This design was run with modified .lib files in place of the original ASAP7 PDK's. Gate delays, capacitances and power were changed (see the excerpt below), so these are not the results of the original ASAP7. The PDK's .lef, .gds and wire RC files are unchanged.

<file path="src/rtl/mem_stage_pkg.sv">
// Shared definitions for the MEM pipeline stage: opcodes, FSM encoding,
// MEM/WB payload and load/store decode helpers.
package mem_stage_pkg;

   localparam int unsigned OPC_W = 6;
   localparam int unsigned WORD_W = 32;

   localparam logic [OPC_W-1:0] OP_LB  = 6'h20;
   localparam logic [OPC_W-1:0] OP_LH  = 6'h21;
   localparam logic [OPC_W-1:0] OP_LW  = 6'h23;
   localparam logic [OPC_W-1:0] OP_LBU = 6'h24;
   localparam logic [OPC_W-1:0] OP_LHU = 6'h25;
   localparam logic [OPC_W-1:0] OP_SB  = 6'h28;
   localparam logic [OPC_W-1:0] OP_SH  = 6'h29;
   localparam logic [OPC_W-1:0] OP_SW  = 6'h2B;

   typedef enum logic [1:0] {
      IDLE  = 2'd0,
      ISSUE = 2'd1,
      RESP  = 2'd2,
      DONE  = 2'd3
   } state_e;

   typedef struct packed {
      logic [WORD_W-1:0] ins;
      logic [WORD_W-1:0] pc;
      logic [WORD_W-1:0] alu;
      logic [WORD_W-1:0] mem_data;
      logic              align_err;
   } memwb_t;

   function automatic logic is_load(input logic [OPC_W-1:0] op);
      return (op == OP_LB) || (op == OP_LH) || (op == OP_LW) ||
             (op == OP_LBU) || (op == OP_LHU);
   endfunction

   function automatic logic is_store(input logic [OPC_W-1:0] op);
      return (op == OP_SB) || (op == OP_SH) || (op == OP_SW);
   endfunction

   function automatic logic is_misaligned(input logic [OPC_W-1:0] op, input logic [1:0] a);
      return ((op == OP_LW) && (a != 2'b00)) ||
             (((op == OP_LH) || (op == OP_LHU) || (op == OP_SH)) && a[0]);
   endfunction

endpackage

</file>
<file path="src/rtl/mem_load_align.sv">
// Load data extraction: picks the addressed byte/halfword from the memory
// word and sign- or zero-extends it to 32 bits.
module mem_load_align
   import mem_stage_pkg::*;
(
   input  logic [WORD_W-1:0] rdata_i,
   input  logic [OPC_W-1:0]  op_i,
   input  logic [1:0]        a_i,
   output logic [WORD_W-1:0] data_o
);

   logic [7:0]  byte_sel;
   logic [15:0] half_sel;

   always_comb begin
      case (a_i)
         2'd0:    byte_sel = rdata_i[7:0];
         2'd1:    byte_sel = rdata_i[15:8];
         2'd2:    byte_sel = rdata_i[23:16];
         default: byte_sel = rdata_i[31:24];
      endcase
      half_sel = a_i[1] ? rdata_i[31:16] : rdata_i[15:0];

      case (op_i)
         OP_LB:   data_o = {{24{byte_sel[7]}}, byte_sel};
         OP_LBU:  data_o = {24'd0, byte_sel};
         OP_LH:   data_o = {{16{half_sel[15]}}, half_sel};
         OP_LHU:  data_o = {16'd0, half_sel};
         OP_LW:   data_o = rdata_i;
         default: data_o = '0;
      endcase
   end

endmodule

</file>
<file path="src/rtl/mem_access_stage.sv">
// MIPS MEM stage: split-transaction data-memory access FSM, upstream stall
// and MEM/WB register. Define MEM_ALIGN_CHECK_EN to trap misaligned accesses.
module mem_access_stage
   import mem_stage_pkg::*;
#(
   parameter int unsigned ADDR_W = 32,
   parameter int unsigned DATA_W = 32
)(
   input  logic              clk,
   input  logic              reset,
   input  logic [31:0]       ins_m,
   input  logic [31:0]       pc_m,
   input  logic [DATA_W-1:0] alu_result,
   input  logic [DATA_W-1:0] rt_data,
   output logic              stall,
   output logic              dmem_req,
   output logic              dmem_we,
   output logic [ADDR_W-1:0] dmem_addr,
   output logic [3:0]        dmem_be,
   output logic [DATA_W-1:0] dmem_wdata,
   input  logic              dmem_ready,
   input  logic              dmem_rvalid,
   input  logic [DATA_W-1:0] dmem_rdata,
   output logic [31:0]       ins_w,
   output logic [31:0]       pc_w,
   output logic [DATA_W-1:0] alu_result_w,
   output logic [DATA_W-1:0] mem_data_w,
   output logic              align_err
);

   state_e              state_q, state_d;
   logic                req_q, req_d;
   logic                we_q, we_d;
   logic [ADDR_W-1:0]   addr_q, addr_d;
   logic [3:0]          be_q, be_d;
   logic [DATA_W-1:0]   wdata_q, wdata_d;
   logic [DATA_W-1:0]   ld_q, ld_d;
   logic                err_q, err_d;
   memwb_t              wb_q, wb_d;

   logic [OPC_W-1:0]    op;
   logic [1:0]          a;
   logic                mem_op;
   logic                misal;
   logic [3:0]          lane_be;
   logic [DATA_W-1:0]   lane_wdata;
   logic [DATA_W-1:0]   ld_aligned;

   assign op     = ins_m[31:26];
   assign a      = alu_result[1:0];
   assign mem_op = is_load(op) || is_store(op);

`ifdef MEM_ALIGN_CHECK_EN
   assign misal = is_misaligned(op, a);
`else
   assign misal = 1'b0;
`endif

   mem_load_align u_align (
      .rdata_i (dmem_rdata),
      .op_i    (op),
      .a_i     (a),
      .data_o  (ld_aligned)
   );

   // Byte lanes and replicated store data by access size
   always_comb begin
      case (op)
         OP_LB, OP_LBU, OP_SB: begin
            lane_be    = 4'b0001 << a;
            lane_wdata = {4{rt_data[7:0]}};
         end
         OP_LH, OP_LHU, OP_SH: begin
            lane_be    = a[1] ? 4'b1100 : 4'b0011;
            lane_wdata = {2{rt_data[15:0]}};
         end
         default: begin
            lane_be    = 4'b1111;
            lane_wdata = rt_data;
         end
      endcase
   end

   always_comb begin
      state_d = state_q;
      req_d   = req_q;
      we_d    = we_q;
      addr_d  = addr_q;
      be_d    = be_q;
      wdata_d = wdata_q;
      ld_d    = ld_q;
      err_d   = err_q;
      stall   = 1'b0;
      wb_d    = '0;

      case (state_q)
         IDLE: begin
            if (mem_op) begin
               stall = 1'b1;
               ld_d  = '0;
               err_d = misal;
               if (misal) begin
                  state_d = DONE;
               end else begin
                  req_d   = 1'b1;
                  we_d    = is_store(op);
                  addr_d  = ADDR_W'({alu_result[31:2], 2'b00});
                  be_d    = lane_be;
                  wdata_d = is_store(op) ? lane_wdata : '0;
                  state_d = ISSUE;
               end
            end else begin
               wb_d.ins = ins_m;
               wb_d.pc  = pc_m;
               wb_d.alu = alu_result;
            end
         end
         ISSUE: begin
            stall = 1'b1;
            if (dmem_ready) begin
               req_d   = 1'b0;
               state_d = we_q ? DONE : RESP;
            end
         end
         RESP: begin
            stall = 1'b1;
            if (dmem_rvalid) begin
               ld_d    = ld_aligned;
               state_d = DONE;
            end
         end
         DONE: begin
            wb_d.ins       = ins_m;
            wb_d.pc        = pc_m;
            wb_d.alu       = alu_result;
            wb_d.mem_data  = ld_q;
            wb_d.align_err = err_q;
            err_d          = 1'b0;
            state_d        = IDLE;
         end
         default: state_d = IDLE;
      endcase
   end

   always_ff @(posedge clk or negedge reset) begin
      if (!reset) begin
         state_q <= IDLE;
         req_q   <= 1'b0;
         we_q    <= 1'b0;
         addr_q  <= '0;
         be_q    <= '0;
         wdata_q <= '0;
         ld_q    <= '0;
         err_q   <= 1'b0;
         wb_q    <= '0;
      end else begin
         state_q <= state_d;
         req_q   <= req_d;
         we_q    <= we_d;
         addr_q  <= addr_d;
         be_q    <= be_d;
         wdata_q <= wdata_d;
         ld_q    <= ld_d;
         err_q   <= err_d;
         wb_q    <= wb_d;
      end
   end

   assign dmem_req     = req_q;
   assign dmem_we      = we_q;
   assign dmem_addr    = addr_q;
   assign dmem_be      = be_q;
   assign dmem_wdata   = wdata_q;
   assign ins_w        = wb_q.ins;
   assign pc_w         = wb_q.pc;
   assign alu_result_w = wb_q.alu;
   assign mem_data_w   = wb_q.mem_data;
   assign align_err    = wb_q.align_err;

endmodule

</file>
<file path="config.mk">
export PLATFORM = asap7
export DESIGN_NAME = mem_access_stage
export DESIGN_NICKNAME = d
export VERILOG_FILES = /design/src/rtl/mem_stage_pkg.sv /design/src/rtl/mem_load_align.sv /design/src/rtl/mem_access_stage.sv
export SDC_FILE = /design/constraint.sdc
export NUM_CORES = 1
export LEC_CHECK = 0
export BC_NLDM_LIB_FILES = /design/modified/asap7sc7p5t_AO_RVT_FF_nldm_211120.lib /design/modified/asap7sc7p5t_INVBUF_RVT_FF_nldm_220122.lib /design/modified/asap7sc7p5t_OA_RVT_FF_nldm_211120.lib /design/modified/asap7sc7p5t_SIMPLE_RVT_FF_nldm_211120.lib /design/modified/asap7sc7p5t_SEQ_RVT_FF_nldm_220123.lib
export BUFFER_PORTS_ARGS = -buffer_cell BUFx2_ASAP7_75t_R
export CAP_MARGIN = 15
export CORE_MARGIN = 0.5
export CORE_UTILIZATION = 23
export CORNER = BC
export CTS_CLUSTER_DIAMETER = 40
export DETAILED_ROUTE_END_ITERATION = 12
export PLACE_DENSITY = 0.41
export SYNTH_ARGS = -nofsm -noshare
export SYNTH_HDL_FRONTEND = slang
export SYNTH_SLANG_ARGS = --single-unit
export TNS_END_PERCENT = 30
</file>
<file path="constraint.sdc">
# times in ps, capacitances in fF
create_clock -name clk -period 350 [get_ports clk]
set_input_delay 35 -clock clk [delete_from_list [all_inputs] [get_ports clk]]
set_output_delay 35 -clock clk [all_outputs]
set_load 2 [all_outputs]
</file>
<file path="asap7_excerpts/config.mk">
# Some lines of asap7/config.mk
# A value set with ?= is a default, which the design's own settings replace.
export DONT_USE_CELLS          = *x1p*_ASAP7* *xp*_ASAP7*
export DONT_USE_CELLS          += SDF* ICG*
export IO_PLACER_H             ?= M4
export IO_PLACER_V             ?= M5
export PLACE_DENSITY ?= 0.60
export MIN_ROUTING_LAYER       ?= M2
export MIN_CLK_ROUTING_LAYER   ?= M4
export MAX_ROUTING_LAYER       ?= M7
</file>
<file path="asap7_excerpts/tech.lef">
# Some lines of asap7/lef/asap7_tech_1x_201209.lef
LAYER M2
  TYPE ROUTING ;
  DIRECTION HORIZONTAL ;
  WIDTH 0.018 ;
  PITCH 0.045 0.036 ;
END M2
LAYER M3
  TYPE ROUTING ;
  DIRECTION VERTICAL ;
  PITCH 0.036 ;
  WIDTH 0.018 ;
END M3
LAYER M4
  TYPE ROUTING ;
  DIRECTION HORIZONTAL ;
  PITCH 0.048 ;
  WIDTH 0.024 ;
END M4
LAYER M5
  TYPE ROUTING ;
  DIRECTION VERTICAL ;
  PITCH 0.048 ;
  WIDTH 0.024 ;
END M5
LAYER M6
  TYPE ROUTING ;
  DIRECTION HORIZONTAL ;
  PITCH 0.064 ;
  WIDTH 0.032 ;
END M6
LAYER M7
  TYPE ROUTING ;
  DIRECTION VERTICAL ;
  PITCH 0.064 ;
  WIDTH 0.032 ;
  TYPE ROUTING ;
  DIRECTION VERTICAL ;
END M7
# Some lines of asap7/lef/asap7sc7p5t_28_R_1x_220121a.lef
SITE asap7sc7p5t
  CLASS CORE ;
  SIZE 0.054 BY 0.270 ;
END asap7sc7p5t
</file>
<file path="asap7_excerpts/setRC.tcl">
# Some lines of asap7/setRC.tcl
# Resistance in kohm and capacitance in fF, per um of wire. Final timing uses extracted values instead.
set_layer_rc -layer M2 -resistance 4.62311E-02 -capacitance 1.84542E-01
set_layer_rc -layer M3 -resistance 3.63251E-02 -capacitance 1.53955E-01
set_layer_rc -layer M4 -resistance 2.03083E-02 -capacitance 1.89434E-01
set_layer_rc -layer M5 -resistance 1.93005E-02 -capacitance 1.71593E-01
set_layer_rc -layer M6 -resistance 1.18619E-02 -capacitance 1.76146E-01
set_layer_rc -layer M7 -resistance 1.25311E-02 -capacitance 1.47030E-01
set_wire_rc -signal -resistance 3.23151E-02 -capacitance 1.73323E-01
set_wire_rc -clock -resistance 5.13971E-02 -capacitance 1.44549E-01
</file>
<file path="asap7_excerpts/modified/cells.lib">
/* modified .lib (not the original values) */
/* An excerpt, not the whole library; the values are the modified ones that the flow read. It holds,
   for a selection of cell families, the type with the most total area after synthesis of run 1. It
   also covers part of the worst setup path after layout of run 1. Delay tables are given for some
   arcs of that path, cut to the rows and columns near its slews and loads. Of an arc's conditions,
   only those that set its delay on the path are kept. The other tables are samples, cut to their
   first index points. All files have the units and conditions of the first. Everything else is left
   out. */
/* /design/modified/asap7sc7p5t_AO_RVT_FF_nldm_211120.lib (modified) */
library (asap7sc7p5t_AO_RVT_FF_nldm_211120) {
  delay_model : table_lookup;
  capacitive_load_unit (1,ff);
  leakage_power_unit : "1pW";
  time_unit : "1ps";
  voltage_unit : "1V";
  input_threshold_pct_fall : 50;
  input_threshold_pct_rise : 50;
  nom_voltage : 0.77;
  output_threshold_pct_fall : 50;
  output_threshold_pct_rise : 50;
  slew_lower_threshold_pct_fall : 10;
  slew_lower_threshold_pct_rise : 10;
  slew_upper_threshold_pct_fall : 90;
  slew_upper_threshold_pct_rise : 90;
  lu_table_template (delay_template_7x7_x1) {
    variable_1 : input_net_transition;
    variable_2 : total_output_net_capacitance;
  }
  cell (AO22x1_ASAP7_75t_R) {
    area : 0.13122;
    leakage_power () {
      value : 133.692;
    }
    pin (Y) {
      direction : output;
      function : "(A1 * A2) + (B1 * B2)";
      max_capacitance : 46.08;
      timing () {
        related_pin : "A1";
        timing_sense : positive_unate;
        timing_type : combinational;
        cell_rise (delay_template_7x7_x1) {
          index_1 ("5, 10");
          index_2 ("0.72, 1.44");
          values ( \
            "18.3147, 21.2433", \
            "19.4495, 22.3743" \
          );
        }
      }
    }
    pin (A1) {
      direction : input;
      capacitance : 0.48154;
    }
    pin (A2) {
      direction : input;
      capacitance : 0.523268;
    }
    pin (B1) {
      direction : input;
      capacitance : 0.509804;
    }
    pin (B2) {
      direction : input;
      capacitance : 0.54071;
    }
  }
}
/* /design/modified/asap7sc7p5t_INVBUF_RVT_FF_nldm_220122.lib (modified) */
library (asap7sc7p5t_INVBUF_RVT_FF_nldm_211120) {
  lu_table_template (delay_template_7x7_x1) {
    variable_1 : input_net_transition;
    variable_2 : total_output_net_capacitance;
  }
  power_lut_template (power_template_7x7_x1) {
    variable_1 : input_transition_time;
    variable_2 : total_output_net_capacitance;
  }
  cell (BUFx2_ASAP7_75t_R) {
    area : 0.0729;
    leakage_power () {
      value : 139.166;
    }
    pin (Y) {
      direction : output;
      function : "A";
      max_capacitance : 92.16;
      timing () {
        related_pin : "A";
        timing_sense : positive_unate;
        timing_type : combinational;
        cell_rise (delay_template_7x7_x1) {
          index_1 ("10, 20, 40");
          index_2 ("1.44, 2.88");
          values ( \
            "15.8125, 18.3501", \
            "18.8185, 21.3402", \
            "22.8995, 25.5024" \
          );
        }
      }
    }
    pin (A) {
      direction : input;
      capacitance : 0.634746;
    }
  }
  cell (BUFx3_ASAP7_75t_R) {
    area : 0.08748;
    pin (Y) {
      direction : output;
      function : "A";
      max_capacitance : 92.16;
      timing () {
        related_pin : "A";
        timing_sense : positive_unate;
        timing_type : combinational;
        cell_fall (delay_template_7x7_x1) {
          index_1 ("40, 80");
          index_2 ("5.76, 11.52");
          values ( \
            "28.6315, 34.0293", \
            "36.0745, 41.5989" \
          );
        }
      }
    }
    pin (A) {
      direction : input;
      capacitance : 0.762864;
    }
  }
  cell (INVx1_ASAP7_75t_R) {
    area : 0.04374;
    leakage_power () {
      value : 31.6377;
    }
    pin (Y) {
      direction : output;
      function : "!A";
      max_capacitance : 46.08;
      timing () {
        related_pin : "A";
        timing_sense : negative_unate;
        timing_type : combinational;
        cell_rise (delay_template_7x7_x1) {
          index_1 ("20, 40, 80");
          index_2 ("0.72, 1.44, 2.88");
          values ( \
            "11.3791, 15.1365, 21.0573", \
            "15.1732, 20.1559, 28.0873", \
            "20.3939, 27.2352, 37.8079" \
          );
        }
      }
      internal_power () {
        related_pin : "A";
        rise_power (power_template_7x7_x1) {
          index_1 ("5, 10, 20");
          index_2 ("0.72, 1.44");
          values ( \
            "0.23261, 0.239567", \
            "0.223963, 0.22815", \
            "0.226984, 0.22862" \
          );
        }
      }
    }
    pin (A) {
      direction : input;
      capacitance : 0.690553;
    }
  }
}
/* /design/modified/asap7sc7p5t_OA_RVT_FF_nldm_211120.lib (modified) */
library (asap7sc7p5t_OA_RVT_FF_nldm_211120) {
  lu_table_template (delay_template_7x7_x1) {
    variable_1 : input_net_transition;
    variable_2 : total_output_net_capacitance;
  }
  cell (OAI21x1_ASAP7_75t_R) {
    area : 0.11664;
    pin (Y) {
      direction : output;
      function : "(!A1 * !A2) + (!B)";
      max_capacitance : 46.08;
      timing () {
        related_pin : "B";
        timing_sense : negative_unate;
        timing_type : combinational;
        when : "(!A1 * A2)";
        cell_fall (delay_template_7x7_x1) {
          index_1 ("10, 20");
          index_2 ("5.76, 11.52, 23.04");
          values ( \
            "21.615, 35.3134, 62.5888", \
            "25.2128, 38.8559, 66.1516" \
          );
        }
      }
    }
    pin (A1) {
      direction : input;
      capacitance : 1.46227;
    }
    pin (A2) {
      direction : input;
      capacitance : 1.27313;
    }
    pin (B) {
      direction : input;
      capacitance : 1.62709;
    }
  }
  cell (OAI22x1_ASAP7_75t_R) {
    area : 0.1458;
    leakage_power () {
      value : 194.526;
    }
    pin (Y) {
      direction : output;
      function : "(!A1 * !A2) + (!B1 * !B2)";
      max_capacitance : 46.08;
    }
    pin (A1) {
      direction : input;
      capacitance : 1.41322;
    }
    pin (A2) {
      direction : input;
      capacitance : 1.57552;
    }
    pin (B1) {
      direction : input;
      capacitance : 1.30318;
    }
    pin (B2) {
      direction : input;
      capacitance : 1.47413;
    }
  }
}
/* /design/modified/asap7sc7p5t_SIMPLE_RVT_FF_nldm_211120.lib (modified) */
library (asap7sc7p5t_SIMPLE_RVT_FF_nldm_250407) {
  lu_table_template (delay_template_7x7) {
    variable_1 : input_net_transition;
    variable_2 : total_output_net_capacitance;
  }
  power_lut_template (power_template_7x7) {
    variable_1 : input_transition_time;
    variable_2 : total_output_net_capacitance;
  }
  cell (AND2x2_ASAP7_75t_R) {
    area : 0.08748;
    cell_leakage_power : 86.82;
    leakage_power () {
      value : 86.82;
    }
    pin (Y) {
      direction : output;
      function : "(A * B)";
      max_capacitance : 92.16;
      timing () {
        related_pin : "A";
        timing_sense : positive_unate;
        timing_type : combinational;
        cell_rise (delay_template_7x7) {
          index_1 ("5, 10");
          index_2 ("1.44, 2.88, 5.76");
          values ( \
            "22.5761, 26.4418, 33.1102", \
            "24.083, 27.945, 34.6046" \
          );
        }
      }
      internal_power () {
        related_pin : "B";
        rise_power (power_template_7x7) {
          index_1 ("5, 10, 20");
          index_2 ("1.44, 2.88");
          values ( \
            "0.785365, 0.811591", \
            "0.773489, 0.796413", \
            "0.758544, 0.772723" \
          );
        }
      }
    }
    pin (A) {
      direction : input;
      capacitance : 0.599459;
    }
    pin (B) {
      direction : input;
      capacitance : 0.611632;
    }
  }
  cell (NAND2x1_ASAP7_75t_R) {
    area : 0.08748;
    cell_leakage_power : 117.567;
    leakage_power () {
      value : 117.567;
    }
    pin (Y) {
      direction : output;
      function : "(!A) + (!B)";
      max_capacitance : 46.08;
      timing () {
        related_pin : "A";
        timing_sense : negative_unate;
        timing_type : combinational;
        cell_rise (delay_template_7x7) {
          index_1 ("5, 10, 20");
          index_2 ("0.72, 1.44, 2.88");
          values ( \
            "7.59984, 9.56206, 13.3763", \
            "9.2061, 11.18, 15.0203", \
            "12.0484, 14.3971, 18.3887" \
          );
        }
      }
    }
    pin (A) {
      direction : input;
      capacitance : 1.13293;
    }
    pin (B) {
      direction : input;
      capacitance : 1.13458;
    }
  }
  cell (NOR2x1_ASAP7_75t_R) {
    area : 0.08748;
    cell_leakage_power : 90.8283;
    leakage_power () {
      value : 90.8283;
    }
    pin (Y) {
      direction : output;
      function : "(!A * !B)";
      max_capacitance : 46.08;
      timing () {
        related_pin : "A";
        timing_sense : negative_unate;
        timing_type : combinational;
        cell_rise (delay_template_7x7) {
          index_1 ("5, 10");
          index_2 ("0.72, 1.44, 2.88");
          values ( \
            "7.00172, 8.95111, 12.7639", \
            "8.25938, 10.271, 14.1028" \
          );
        }
      }
    }
    pin (A) {
      direction : input;
      capacitance : 1.18749;
    }
    pin (B) {
      direction : input;
      capacitance : 1.20357;
    }
  }
  cell (OR2x2_ASAP7_75t_R) {
    area : 0.08748;
    pin (Y) {
      direction : output;
      function : "(A) + (B)";
      max_capacitance : 92.16;
      timing () {
        related_pin : "A";
        timing_sense : positive_unate;
        timing_type : combinational;
        cell_rise (delay_template_7x7) {
          index_1 ("40, 80, 160");
          index_2 ("1.44, 2.88");
          values ( \
            "23.9702, 26.4617", \
            "29.8872, 32.5112", \
            "37.6067, 40.4603" \
          );
        }
      }
    }
    pin (A) {
      direction : input;
      capacitance : 0.637272;
    }
    pin (B) {
      direction : input;
      capacitance : 0.634967;
    }
  }
  cell (OR3x1_ASAP7_75t_R) {
    area : 0.08748;
    cell_leakage_power : 101.929;
    leakage_power () {
      value : 101.929;
    }
    pin (Y) {
      direction : output;
      function : "(A) + (B) + (C)";
      max_capacitance : 46.08;
    }
    pin (A) {
      direction : input;
      capacitance : 0.725601;
    }
    pin (B) {
      direction : input;
      capacitance : 0.680638;
    }
    pin (C) {
      direction : input;
      capacitance : 0.717357;
    }
  }
  cell (TIEHIx1_ASAP7_75t_R) {
    area : 0.04374;
    cell_leakage_power : 1.79888;
    leakage_power () {
      value : 1.79888;
    }
    pin (H) {
      direction : output;
      function : "1";
    }
  }
}
/* /design/modified/asap7sc7p5t_SEQ_RVT_FF_nldm_220123.lib (modified) */
library (asap7sc7p5t_SEQ_RVT_FF_nldm_220123) {
  lu_table_template (delay_template_7x7) {
    variable_1 : input_net_transition;
    variable_2 : total_output_net_capacitance;
  }
  power_lut_template (passive_power_template_7x1) {
    variable_1 : input_transition_time;
  }
  cell (DFFASRHQNx1_ASAP7_75t_R) {
    area : 0.37908;
    leakage_power () {
      value : 190.671;
    }
    pin (QN) {
      direction : output;
      function : "IQN";
      max_capacitance : 46.08;
      timing () {
        related_pin : "CLK";
        timing_sense : non_unate;
        timing_type : rising_edge;
        cell_rise (delay_template_7x7) {
          index_1 ("5, 10, 20, 40");
          index_2 ("1.44, 2.88, 5.76");
          values ( \
            "44.5234, 50.9359, 61.5817", \
            "46.2011, 52.6167, 63.2603", \
            "49.1801, 55.5952, 66.2421", \
            "53.4995, 59.9163, 70.5625" \
          );
        }
      }
    }
    pin (CLK) {
      direction : input;
      capacitance : 0.608814;
      internal_power () {
        when : "(!D * !RESETN * !SETN * !QN)";
        rise_power (passive_power_template_7x1) {
          index_1 ("5, 10");
          values ( \
            "0.418125, 0.412075" \
          );
        }
      }
    }
    pin (D) {
      direction : input;
      capacitance : 0.754349;
    }
    pin (RESETN) {
      direction : input;
      capacitance : 0.97152;
    }
    pin (SETN) {
      direction : input;
      capacitance : 1.409;
    }
    ff (IQN,IQNN) {
      clear : "!SETN";
      clocked_on : "CLK";
      next_state : "!D";
      preset : "!RESETN";
    }
  }
}
</file>
(results with the modified .lib)
# Use of the excerpt's cells after synthesis of run 1

Instances and area:

| cell             | count | area (um2) |
|---|---|---|
| DFFASRHQNx1      | 230   | 87.188 |
| INVx1            | 224   | 9.798 |
| AND2x2           | 102   | 8.923 |
| OAI22x1          | 32    | 4.666 |
| NAND2x1          | 52    | 4.549 |
| AO22x1           | 32    | 4.199 |
| NOR2x1           | 36    | 3.149 |
| BUFx2            | 32    | 2.333 |
| OR3x1            | 10    | 0.875 |
| BUFx3            | 7     | 0.612 |
| OR2x2            | 6     | 0.525 |
| OAI21x1          | 3     | 0.350 |
| TIEHIx1          | 1     | 0.044 |
| other types (27) | 178   | 20.879 |
| all cells        | 945   | 148.089 |

# Cell delays on the worst setup path of the routed design of run 1

Extracted parasitics: loads include the wires, and delays are computed at the effective capacitance, not at the whole load.

Kind: reg2out
Launch clock arrival: 72.3 ps

Arc by arc:

| cell        | timing arc | edge in and out | wire delay to the input (ps) | input transition (ps) | load capacitance (fF) | cell delay (ps) |
|---|---|---|---|---|---|---|
| DFFASRHQNx1 | CLK -> QN  | rise -> rise    | 0.0                          | 16.6                  | 5.71                  | 64.7 |
| OR2x2       | A -> Y     | rise -> rise    | 0.6                          | 48.9                  | 2.51                  | 27.1 |
| OAI21x1     | B -> Y     | rise -> fall    | 0.2                          | 12.5                  | 7.98                  | 27.0 |
| BUFx3       | A -> Y     | fall -> fall    | 0.4                          | 51.5                  | 9.07                  | 32.6 |
| INVx1       | A -> Y     | fall -> rise    | 3.3                          | 25.3                  | 0.82                  | 12.9 |
| BUFx2       | A -> Y     | rise -> rise    | 0.1                          | 15.1                  | 2.12                  | 18.5 |

Data arrival time: 259.7 ps
Required time: 315.0 ps
Slack: 55.3 ps

(results with the modified .lib)
==> results of run 1 <==
final cells by class:
cell class	instances	area, um^2	area share
flip-flops and latches	230	87.2	0.407
repair buffers	652	48.3	0.225
multi-input cells	431	45.8	0.214
inverters	230	10.2	0.0476
tie cells	233	10.2	0.0476
well taps	233	6.79	0.0317
clock buffers	19	5.12	0.0239
clock inverters	4	0.627	0.00293
power by group:
group          internal, uW  switching, uW
sequential             1540            139
combinational           914            788
clock                   534            422
per-stage QoR:
step / utilization / instance area (um^2)
finish: 0.337 / 214
CTS: 0.337 / 214
detailed placement: 0.297 / 189
floorplan: - / 158
global route: 0.337 / 214
global placement: 0.297 / 189
cell usage in the layout, fill, tap and decap left out, drive strengths merged, types with 26 or more instances in the layout:
cell / instances
AND2: 117
OAI22: 32
AO22: 32
OA21: 42
TIEHI: 230
NOR2: 36
BUF: 671
NAND2: 53
INV: 233
DFFASRHQN: 230
AO21: 26
metal layers:
| metal | wire length [um] | global-route usage |
|---|---|---|
| M7 | 0 | 0 |
| M6 | 0 | 0 |
| M5 | 145 | 0.0152 |
| M4 | 328 | 0.0211 |
| M3 | 2040 | 0.148 |
| M2 | 1660 | 0.165 |
logic make-up (layout without fill, tap and decap cells):
kind of cell,count (synthesis),in the layout,share of synthesized area
AOI/OAI and AO/OA,197,197,0.161
DFF,230,230,0.589
and+or+nand+nor,234,234,0.148
other,2,233,0.000591
buffers and inverters,282,905,0.102
worst paths after layout:
| check | slack, ps | start | to |
|---|---|---|---|
| min | 4 | dmem_rdata[14] | ld_q[14]$_DFFE_PN0P_ |
| max in group asynchronous | 253 | reset | pc_w[0]$_DFF_PN0_ |
| max | 55 | state_q[0]$_DFFE_PN0P_ | stall |
| min in group asynchronous | 15 | reset | dmem_wdata[10]$_DFFE_PN0P_ |
| min reg2reg | 41 | ld_q[7]$_DFFE_PN0P_ | mem_data_w[7]$_DFF_PN0_ |
| max reg2reg | 63 | state_q[1]$_DFFE_PN0P_ | dmem_addr[23]$_DFFE_PN0P_ |
worst register-to-register path: cells and delay by family, from the launching register on:
| kind | cells | stage delay [ps] |
|---|---|---|
| buffers and inverters | 1 | 37 |
| AOI/OAI and AO/OA | 2 | 58 |
| DFF | 1 | 65 |
| and+or+nand+nor | 3 | 109 |
state kept, by name, summed over array words and instances (netlist names):
| name | count |
|---|---|
| alu_result_w | 32 |
| dmem_addr | 30 |
| dmem_be | 4 |
| dmem_req | 1 |
| dmem_wdata | 32 |
| dmem_we | 1 |
| ins_w | 32 |
| ld_q | 32 |
| mem_data_w | 32 |
| pc_w | 32 |
| state_q | 2 |
what timing repair did:
item	CTS	global route
hold endpoints to repair	242	0
hold buffers	273	0
resized for setup	0	0
==> reports/metrics.cfg, run 1 <==
[run_status]
run_status=completed

[yosys]
synth.most_common_cell=DFFASRHQNx1
synth_ff_type=DFFASRHQNx1
synth_top_area_share=0.589
synth_common_cells=DFFASRHQNx1 (230), INVx1 (224), AND2x2 (102), NAND2x1 (52), OA21x2 (42)
syn_area_um2=148
synth_cell_types=40
synth_top_area_cell=DFFASRHQNx1
ys_ff_latch=230
ys_async_sr_fraction=1.00
seq_area_frac_synth=0.589
synthTopCellsByArea=DFFASRHQNx1 (59%), INVx1 (6.6%), AND2x2 (6.0%)
synthCells=945
syn-mean-instance-area_um2=0.157
ys_warn_count=1

[timing]
fin_setup_tns_ps=0
fin_crit_sh=0.842
tightest_slew_ps=178
fmax_ghz=3.39
skew_ps=6.25
maxSlewHeadroom=0.443
rsz0062_at_grt=no
setup_viol=0
hold_slack_ps=4.04
worst_slack_ps=55.3
slew_violations=0
finalHoldViolCount=0
finalCriticalPeriod_ps=295

[critical_path]
cpPeakStageDelay_ps=65
required_ps=315
ff2ff_path_depth=6
end_kind=output pin
cp_num_cells=5
critPathTopFamily=flip-flops
startpoint_type=flop
path_cells=OR2x2 -> OAI21x1 -> BUFx3 -> INVx1 -> BUFx2
critical_path_class=reg2out
cp_slowest_cell=DFFASRHQNx1
crit_fanout=10
arrival_ps=260
critical_path_buf_inv_count=3

[power]
power.total_uw=4340
p_per_area_nw_per_um2=20200
leakage_uw=0.134
max-vdd-ir-drop_v=0.00546

[floorplan]
fp-row-count=93
num_io_pins=364
coreArea_um2=636
dieArea_um2=696
fp.dieH_um=26.4
initial_core_util=0.233
die_w_um=26.4

[flow_run]
maxCapViolCount=0

[clocking]
clock_sinks=230
cts.path.max_buffers=3
root_buffer=BUFx8
post-cts-setup-buffers=0
path_clk_slew_ps=21
cts_buffers=15
htreeDepth=1
cts_tree=built
clock_latency_ps=72

[layout]
area_delta_synth_final_pct=44.7
fin_cells=2032
final_nets=1957
diodes=0
fillCellCount=3240
drive_above_1_share=0.489

[drt]
vias=11611
first_iter_violations=178
firstDrtPassIters=3
ant_nets=0
wl_per_cell_um=2.06
vias_per_cell=5.71
wl_um=4180
drc=0

[placed_design]
place_ws_ps=52.7
dp_hpwl_um=3030
io_buffers=360
dp.cells=1736
gp_congestion=0.536

[grt]
grt_overflow=0
grt_first_pass_wirelength_um=6380
grt_pass1_vias=11472
grt_usage=0.0717
grt_max_degree=63

[hold_path]
min_path_type=in2reg
hold_depth=4

(Power assumes the default switching activity.)
==> inputs of run 2 (changes only) <==
--- a/config.mk
+++ b/config.mk
@@ -5,6 +5,7 @@
 export SDC_FILE = /design/constraint.sdc
 export NUM_CORES = 1
 export LEC_CHECK = 0
+export ABC_AREA = 1
 export BC_NLDM_LIB_FILES = /design/modified/asap7sc7p5t_AO_RVT_FF_nldm_211120.lib /design/modified/asap7sc7p5t_INVBUF_RVT_FF_nldm_220122.lib /design/modified/asap7sc7p5t_OA_RVT_FF_nldm_211120.lib /design/modified/asap7sc7p5t_SIMPLE_RVT_FF_nldm_211120.lib /design/modified/asap7sc7p5t_SEQ_RVT_FF_nldm_220123.lib
 export BUFFER_PORTS_ARGS = -buffer_cell BUFx2_ASAP7_75t_R
 export CAP_MARGIN = 15
@@ -13,7 +14,7 @@
 export CORNER = BC
 export CTS_CLUSTER_DIAMETER = 40
 export DETAILED_ROUTE_END_ITERATION = 12
-export PLACE_DENSITY = 0.41
+export PLACE_DENSITY = 0.4
 export SYNTH_ARGS = -nofsm -noshare
 export SYNTH_HDL_FRONTEND = slang
 export SYNTH_SLANG_ARGS = --single-unit
==> constraint.sdc (replaced) <==
# times in ps, capacitances in fF
create_clock -name clk -period 295 [get_ports clk]
set_input_delay 29.5 -clock clk [delete_from_list [all_inputs] [get_ports clk]]
set_output_delay 29.5 -clock clk [all_outputs]
set_load 2 [all_outputs]
(results with the modified .lib)
==> run 2 against run 1 <==
Net effect:
- clock skew is 0.71 ps lower
- wire length rose by 6.5%
- hold slack better by 0.58 ps
- clock power rose by 32%
- flip-flop and latch count unchanged
- utilization is 1.0 points higher
- critical path type unchanged
- largest cell class unchanged
- largest power group unchanged
- highest routed layer unchanged
==> reports/metrics.cfg, run 2 <==
[layout]
final_util=0.347  ; +0.0104
final_common_cell=BUFx2
drive_above_1_share=0.449  ; -0.0400
final-seq-area_um2=87.2  ; unchanged
final_nets=2345  ; +20%
multi_input_area_um2=59.1  ; +29%
area_delta_synth_final_pct=49.7
diodes=0  ; unchanged
fillCellCount=3642  ; +12%
most-common-layout-cells=BUFx2 (778), INVx1 (265), DFFASRHQNx1 (230), TIEHIx1 (230), NAND2x1 (188)

[power]
max-vdd-ir-drop_v=0.0101  ; +85%
leakage_uw=0.168  ; +25%
p_per_area_nw_per_um2=24200  ; +20%

[floorplan]
coreArea_um2=703  ; +11%
initial_core_util=0.232  ; -0.000932
die_w_um=27.6  ; +4.7%
fp-row-count=98  ; +5.4%
dieArea_um2=763  ; +9.7%
fp.dieH_um=27.6  ; +4.7%
num_io_pins=364  ; unchanged

[critical_path]
startpoint=state_q[0]$_DFFE_PN0P_
critical_path_class=reg2out
arrival_ps=249  ; -10 ps
path_cells=BUFx3 -> NAND2x2 -> INVx2 -> NAND2x2 -> NAND2x2 -> INVx5 -> BUFx2
critical_path_buf_inv_count=4  ; +1
critPathTopFamily=buffers and inverters
crit_fanout=7  ; -3
cp_num_cells=7  ; +2
cp_slowest_cell=DFFASRHQNx1
reg2reg_to=ld_q[24]$_DFFE_PN0P_
end_kind=output pin
r2r_slack_ps=34  ; -29 ps
startpoint_type=flop
required_ps=266  ; -49 ps
ff2ff_path_depth=9  ; +3
timing.rr.start=state_q[0]$_DFFE_PN0P_
cpMostUsedCell=NAND2x2
crit_end=stall
cpPeakStageDelay_ps=51  ; -14 ps

[yosys]
ys_async_sr_fraction=1.00  ; unchanged
synth_ff_type=DFFASRHQNx1
synth_common_cells=INVx1 (266), DFFASRHQNx1 (230), NAND2x1 (189), NOR2x1 (120), AND2x2 (90)
seq_area_frac_synth=0.535  ; -0.0540
synth.most_common_cell=INVx1
synthCells=1159  ; +23%
syn_area_um2=163  ; +10%
synth_top_area_share=0.535  ; -0.0540
synthTopCellsByArea=DFFASRHQNx1 (53%), NAND2x1 (10%), INVx1 (7.1%)
ys_warn_count=1  ; unchanged
syn-mean-instance-area_um2=0.141  ; -10%
ys_ff_latch=230  ; unchanged
synth_cell_types=31  ; -23%
synth_top_area_cell=DFFASRHQNx1

[run_status]
run_status=completed

[drt]
routed-wl-m3_um=2050  ; +0.54%
m4_length_um=415  ; +27%
vias_per_cell=5.28  ; -7.5%
firstDrtPassIters=4  ; +1
wl_m2_um=1850  ; +11%
highest_layer=M5
wl_per_cell_um=1.83  ; -11%
ant_nets=0  ; unchanged
vias=12864  ; +11%
wl_um=4450  ; +6.5%
drc=0  ; unchanged
first_iter_violations=153  ; -14%

[timing]
finalCriticalPeriod_ps=279
fin_crit_sh=0.945
skew_ps=5.53  ; -0.715 ps
rsz0062_at_grt=no
fin_setup_tns_ps=0  ; unchanged
tightest_slew_ps=164  ; -13.8 ps
finalHoldViolCount=0  ; unchanged
maxSlewHeadroom=0.487  ; +0.0431
fmax_ghz=3.59
slew_violations=0  ; unchanged
setup_viol=0  ; unchanged

[clocking]
cts.path.max_buffers=3  ; unchanged
cts_tree=built
clock_latency_ps=72  ; about the same
htreeDepth=1  ; unchanged
path_clk_slew_ps=17  ; -4 ps
cts_buffers=15  ; unchanged
root_buffer=BUFx8
clock_sinks=230  ; unchanged

[grt]
grt_first_pass_wirelength_um=6890  ; +8.1%
grt_overflow=0  ; unchanged
grt_pass1_vias=12715  ; +11%
grt_max_degree=42  ; -33%
grt_usage=0.0701  ; -0.00155

[placed_design]
dp_hpwl_um=3210  ; +5.9%
gp_congestion=0.556  ; +3.7%
io_buffers=360  ; unchanged

[flow_run]
maxCapViolCount=0  ; unchanged

[hold_path]
min_path_type=in2reg

-- run 2: cell types whose count changed in the layout (fill, tap and decap cells not counted), moves of 32 or more --
cell     delta
BUFx2     +145
NAND2x1   +137
NOR2x1     +84
INVx1      +41
OAI21x1    +37
AO21x1     +32
OA21x2     -32
-- run 2: logic make-up after synthesis --
| kind of cell | after synthesis | share of synthesized area |
|---|---|---|
| simple gates | 453 | 0.263 |
| other cells | 2 | 0.000537 |
| flops | 230 | 0.535 |
| buf+inv | 323 | 0.103 |
| xor+xnor | 2 | 0.00197 |
| compound gates | 149 | 0.0973 |
-- run 2: what timing repair did --
| action | 4_1_cts | 5_1_grt |
|---|---|---|
| hold endpoints to repair | 227 | 15 |
| setup buffers | 5 | 6 |
| endpoints found under the setup margin | 1 | 1 |
| gates resized for setup | 3 | 0 |
| hold buffers | 403 | 15 |
| pin swaps | 0 | 1 |
-- run 2: per-stage QoR --
step | std cells | instance area (um^2) | setup WS [ps] | total power, uW | hold WS (ps)
after floorplan | 1390 | 173 | 52.9 | 3520 | 10.9
after global placement | 1981 | 206 | 17.0 | 4250 | 32.8
after detailed placement | 1981 | 206 | 16.2 | 4250 | 32.9
after CTS | 2414 | 243 | 6.34 | 5930 | -9.45
after global routing | 2435 | 244 | 3.42 | 6130 | 0.301
final | 2435 | 244 | 16.3 | 5920 | 4.62
-- run 2: worst min path at each step --
stage | from | to | slack (ps) | depth (start not counted)
floorplan | reset | alu_result_w[0]$_DFF_PN0_ | 11 | 0
global placement | reset | ld_q[20]$_DFFE_PN0P_ | 33 | 1
detailed placement | reset | mem_data_w[19]$_DFF_PN0_ | 33 | 1
global route | alu_result[18] | alu_result_w[18]$_DFF_PN0_ | 0.3 | 4
CTS | dmem_rdata[6] | ld_q[6]$_DFFE_PN0P_ | -9 | 5
finish | alu_result[22] | alu_result_w[22]$_DFF_PN0_ | 5 | 4
-- run 2: report_power, final --
part	switching (uW)	total, uW	internal, uW
combinational	1240	2660	1410
sequential	164	2000	1840
clock	518	1260	740
-- run 2: final cells by class --
| class | instances | area share |
|---|---|---|
| Tie cell | 233 | 0.0417 |
| Tap cell | 246 | 0.0294 |
| Clock inverter | 5 | 0.00370 |
| Sequential cell | 230 | 0.357 |
| Multi-Input combinational cell | 604 | 0.242 |
| Inverter | 272 | 0.0495 |
| Timing Repair Buffer | 825 | 0.253 |
| Clock buffer | 20 | 0.0241 |
-- run 2: per-layer routing --
layer | GRT usage | vias up
M1 | - | 5168
M2 | 0.169 | 6916
M3 | 0.138 | 592
M4 | 0.0235 | 188
M5 | 0.0132 | 0
M6 | 0 | 0
M7 | 0 | -
-- run 2: worst min-delay path, delay by kind of cell --
kind / cells / cell delay (ps)
buf+inv: 3 / 40
simple gates: 1 / 21
==> inputs of run 3 (changes only) <==
--- a/config.mk
+++ b/config.mk
@@ -14,6 +14,7 @@
 export CORNER = BC
 export CTS_CLUSTER_DIAMETER = 40
 export DETAILED_ROUTE_END_ITERATION = 12
+export GPL_ROUTABILITY_DRIVEN = 0
 export PLACE_DENSITY = 0.4
 export SYNTH_ARGS = -nofsm -noshare
 export SYNTH_HDL_FRONTEND = slang
==> constraint.sdc (replaced) <==
# times in ps, capacitances in fF
create_clock -name clk -period 295 [get_ports clk]
set_input_delay 14.75 -clock clk [delete_from_list [all_inputs] [get_ports clk]]
set_output_delay 14.75 -clock clk [all_outputs]
set_load 2 [all_outputs]
(results with the modified .lib)
==> run 3 against run 2 <==
Net effect:
- the run now ends with hold timing unresolved
- sequential share of layout area fell by 1.5 points
- global-route usage rose by 0.083 points
- fmax barely moved
- setup slack improved by 0.095 ps
- die area did not move
- cell count rose by 6.4%
- sequential power barely moved
- critical path depth did not move
- count of clock-buffer cells in the layout rose by 1
- flip-flop and latch count did not move
- clock power barely moved
- register-to-register slack barely moved
- critical endpoint unchanged
- largest power group unchanged
- highest routed layer unchanged
==> reports/metrics.cfg, run 3 (synthesis gave the netlist of run 2 again) <==
[run_status]
run_status=finished with violations
violations=hold timing

[layout]
diodes=0  ; unchanged
final_area_um2=255  ; +4.5%
area_delta_synth_final_pct=56.4
drive_above_1_share=0.486  ; +0.0369
final_nets=2502  ; +6.7%
fin_cells=2592  ; +6.4%
final_common_cell=BUFx2
most-common-layout-cells=BUFx2 (943), INVx1 (265), DFFASRHQNx1 (230), TIEHIx1 (230), NAND2x1 (188)

[floorplan]
dieArea_um2=763  ; unchanged
fp-row-count=98  ; unchanged
die_w_um=27.6  ; unchanged
initial_core_util=0.232  ; unchanged
fp.dieH_um=27.6  ; unchanged
coreArea_um2=703  ; unchanged
num_io_pins=364  ; unchanged

[clocking]
cts_tree=built
clock_latency_ps=73  ; about the same
root_buffer=BUFx8
cts_buffers=15  ; unchanged
cts.path.max_buffers=3  ; unchanged
htreeDepth=1  ; unchanged
clock_sinks=230  ; unchanged
path_clk_slew_ps=22  ; +5 ps

[power]
p_per_area_nw_per_um2=23400  ; -3.3%
leakage_uw=0.178  ; +6.1%
max-vdd-ir-drop_v=0.00943  ; -6.7%

[critical_path]
critPathTopFamily=buffers and inverters
cpPeakStageDelay_ps=57  ; +6 ps
arrival_ps=264  ; +15 ps
crit_fanout=19  ; +12
path_cells=BUFx3 -> INVx1 -> NAND2x1 -> NAND2x2 -> BUFx6f -> INVx6 -> BUFx2
critical_path_class=reg2out
end_kind=output pin
startpoint_type=flop
critical_path_buf_inv_count=5  ; +1
required_ps=280  ; +15 ps
cp_slowest_cell=DFFASRHQNx1

[drt]
drc=0  ; unchanged
ant_nets=0  ; unchanged
vias=13729  ; +6.7%
wl_per_cell_um=1.81  ; -0.99%
wl_m2_um=1900  ; +2.9%
first_iter_violations=133  ; -13%
firstDrtPassIters=4  ; unchanged
vias_per_cell=5.30  ; +0.26%
m4_length_um=453  ; +9.2%
wl_um=4690  ; +5.4%
routed-wl-m3_um=2190  ; +6.6%

[timing]
skew_ps=5.82  ; +0.288 ps
maxSlewHeadroom=0.242  ; -0.245
finalCriticalPeriod_ps=279  ; -0.0954 ps
fin_crit_sh=0.945  ; about the same
fin_setup_tns_ps=0  ; unchanged
setup_viol=0  ; unchanged
rsz0062_at_grt=no
worst_slack_ps=16.3  ; +0.0954 ps
hold_slack_ps=-1.04  ; -5.66 ps
slew_violations=0  ; unchanged
finalHoldViolCount=1  ; +1
fmax_ghz=3.59  ; about the same
tightest_slew_ps=243  ; +78.4 ps

[hold_path]
min_path_type=in2reg

[grt]
grt_pass1_vias=12423  ; -2.3%
grt_max_degree=58  ; +38%
grt_usage=0.0710  ; +0.000828
grt_first_pass_wirelength_um=6870  ; -0.39%
grt_overflow=0  ; unchanged

[placed_design]
io_buffers=360  ; unchanged
place_area_um2=205  ; -0.21%
place_ws_ps=24.3  ; +8.02 ps
dp.cells=1980  ; -0.050%
dp_hpwl_um=3210  ; +0.13%

[flow_run]
maxCapViolCount=0  ; unchanged

==> run 3: cell types whose count changed in the layout (fill, tap and decap cells not counted) <==
cell / before / now
BUFx4f: 1 / 2
INVx6: 0 / 2
BUFx2: 778 / 943
BUFx6f: 14 / 9
INVx5: 1 / 0
BUFx8: 3 / 4
CKINVDCx10: 1 / 0
BUFx3: 34 / 30
INVx3: 4 / 3
==> run 3: area by class of cell <==
| cell class | count | area, um^2 |
|---|---|---|
| Fill cell | 3602 | 448 |
| Sequential cell | 230 | 87.2 |
| Timing Repair Buffer | 982 | 72.8 |
| Multi-Input combinational cell | 604 | 59.1 |
| Inverter | 272 | 12.1 |
| Tie cell | 233 | 10.2 |
| Tap cell | 246 | 7.17 |
| Clock buffer | 21 | 5.99 |
| Clock inverter | 4 | 0.598 |
==> run 3: layer usage <==
metal | GRT usage | part of all wire | vias to the layer above
M7 | 0 | 0 | -
M6 | 0 | 0 | 0
M5 | 0.0135 | 0.031 | 0
M4 | 0.0281 | 0.097 | 186
M3 | 0.139 | 0.47 | 644
M2 | 0.168 | 0.41 | 7417
M1 | - | - | 5482
==> run 3: timing repair <==
| action | 4_1_cts | 5_1_grt |
|---|---|---|
| endpoints found under the hold margin | 298 | 117 |
| setup buffers | 3 | 0 |
| hold buffers | 404 | 180 |
| endpoints found under the setup margin | 1 | 1 |
==> run 3: per-stage QoR <==
stage | util | power, uW
2_1_floorplan | - | 3520
3_3_place_gp | 0.292 | 4250
3_5_place_dp | 0.292 | 4260
4_1_cts | 0.344 | 5960
5_1_grt | 0.363 | 6180
6_report | 0.363 | 5980
==> run 3: final timing paths <==
path / cells past startpoint / slack (ps) / to / from
min: 7 / -1 / dmem_wdata[30]$_DFFE_PN0P_ / rt_data[30]
min reg2reg: 1 / 41 / mem_data_w[7]$_DFF_PN0_ / ld_q[7]$_DFFE_PN0P_
min in group asynchronous: 6 / 15 / ins_w[1]$_DFF_PN0_ / reset
max in group asynchronous: 7 / 173 / dmem_addr[12]$_DFFE_PN0P_ / reset
max reg2reg: 7 / 33 / ins_w[19]$_DFF_PN0_ / state_q[1]$_DFFE_PN0P_
max: 7 / 16 / stall / state_q[1]$_DFFE_PN0P_
==> run 3: worst register-to-register path, stage delays in order, from the launching register on <==
cell and delay [ps]:
DFFASRHQNx1 57, BUFx3 23, INVx1 21, NAND2x1 17, NAND2x2 18, BUFx3 43
AND2x2 49, BUFx2 16
==> run 3: where the power goes <==
group | switching (uW) | internal, uW
Combinational | 1270 | 1440
Sequential | 164 | 1840
Clock | 518 | 744
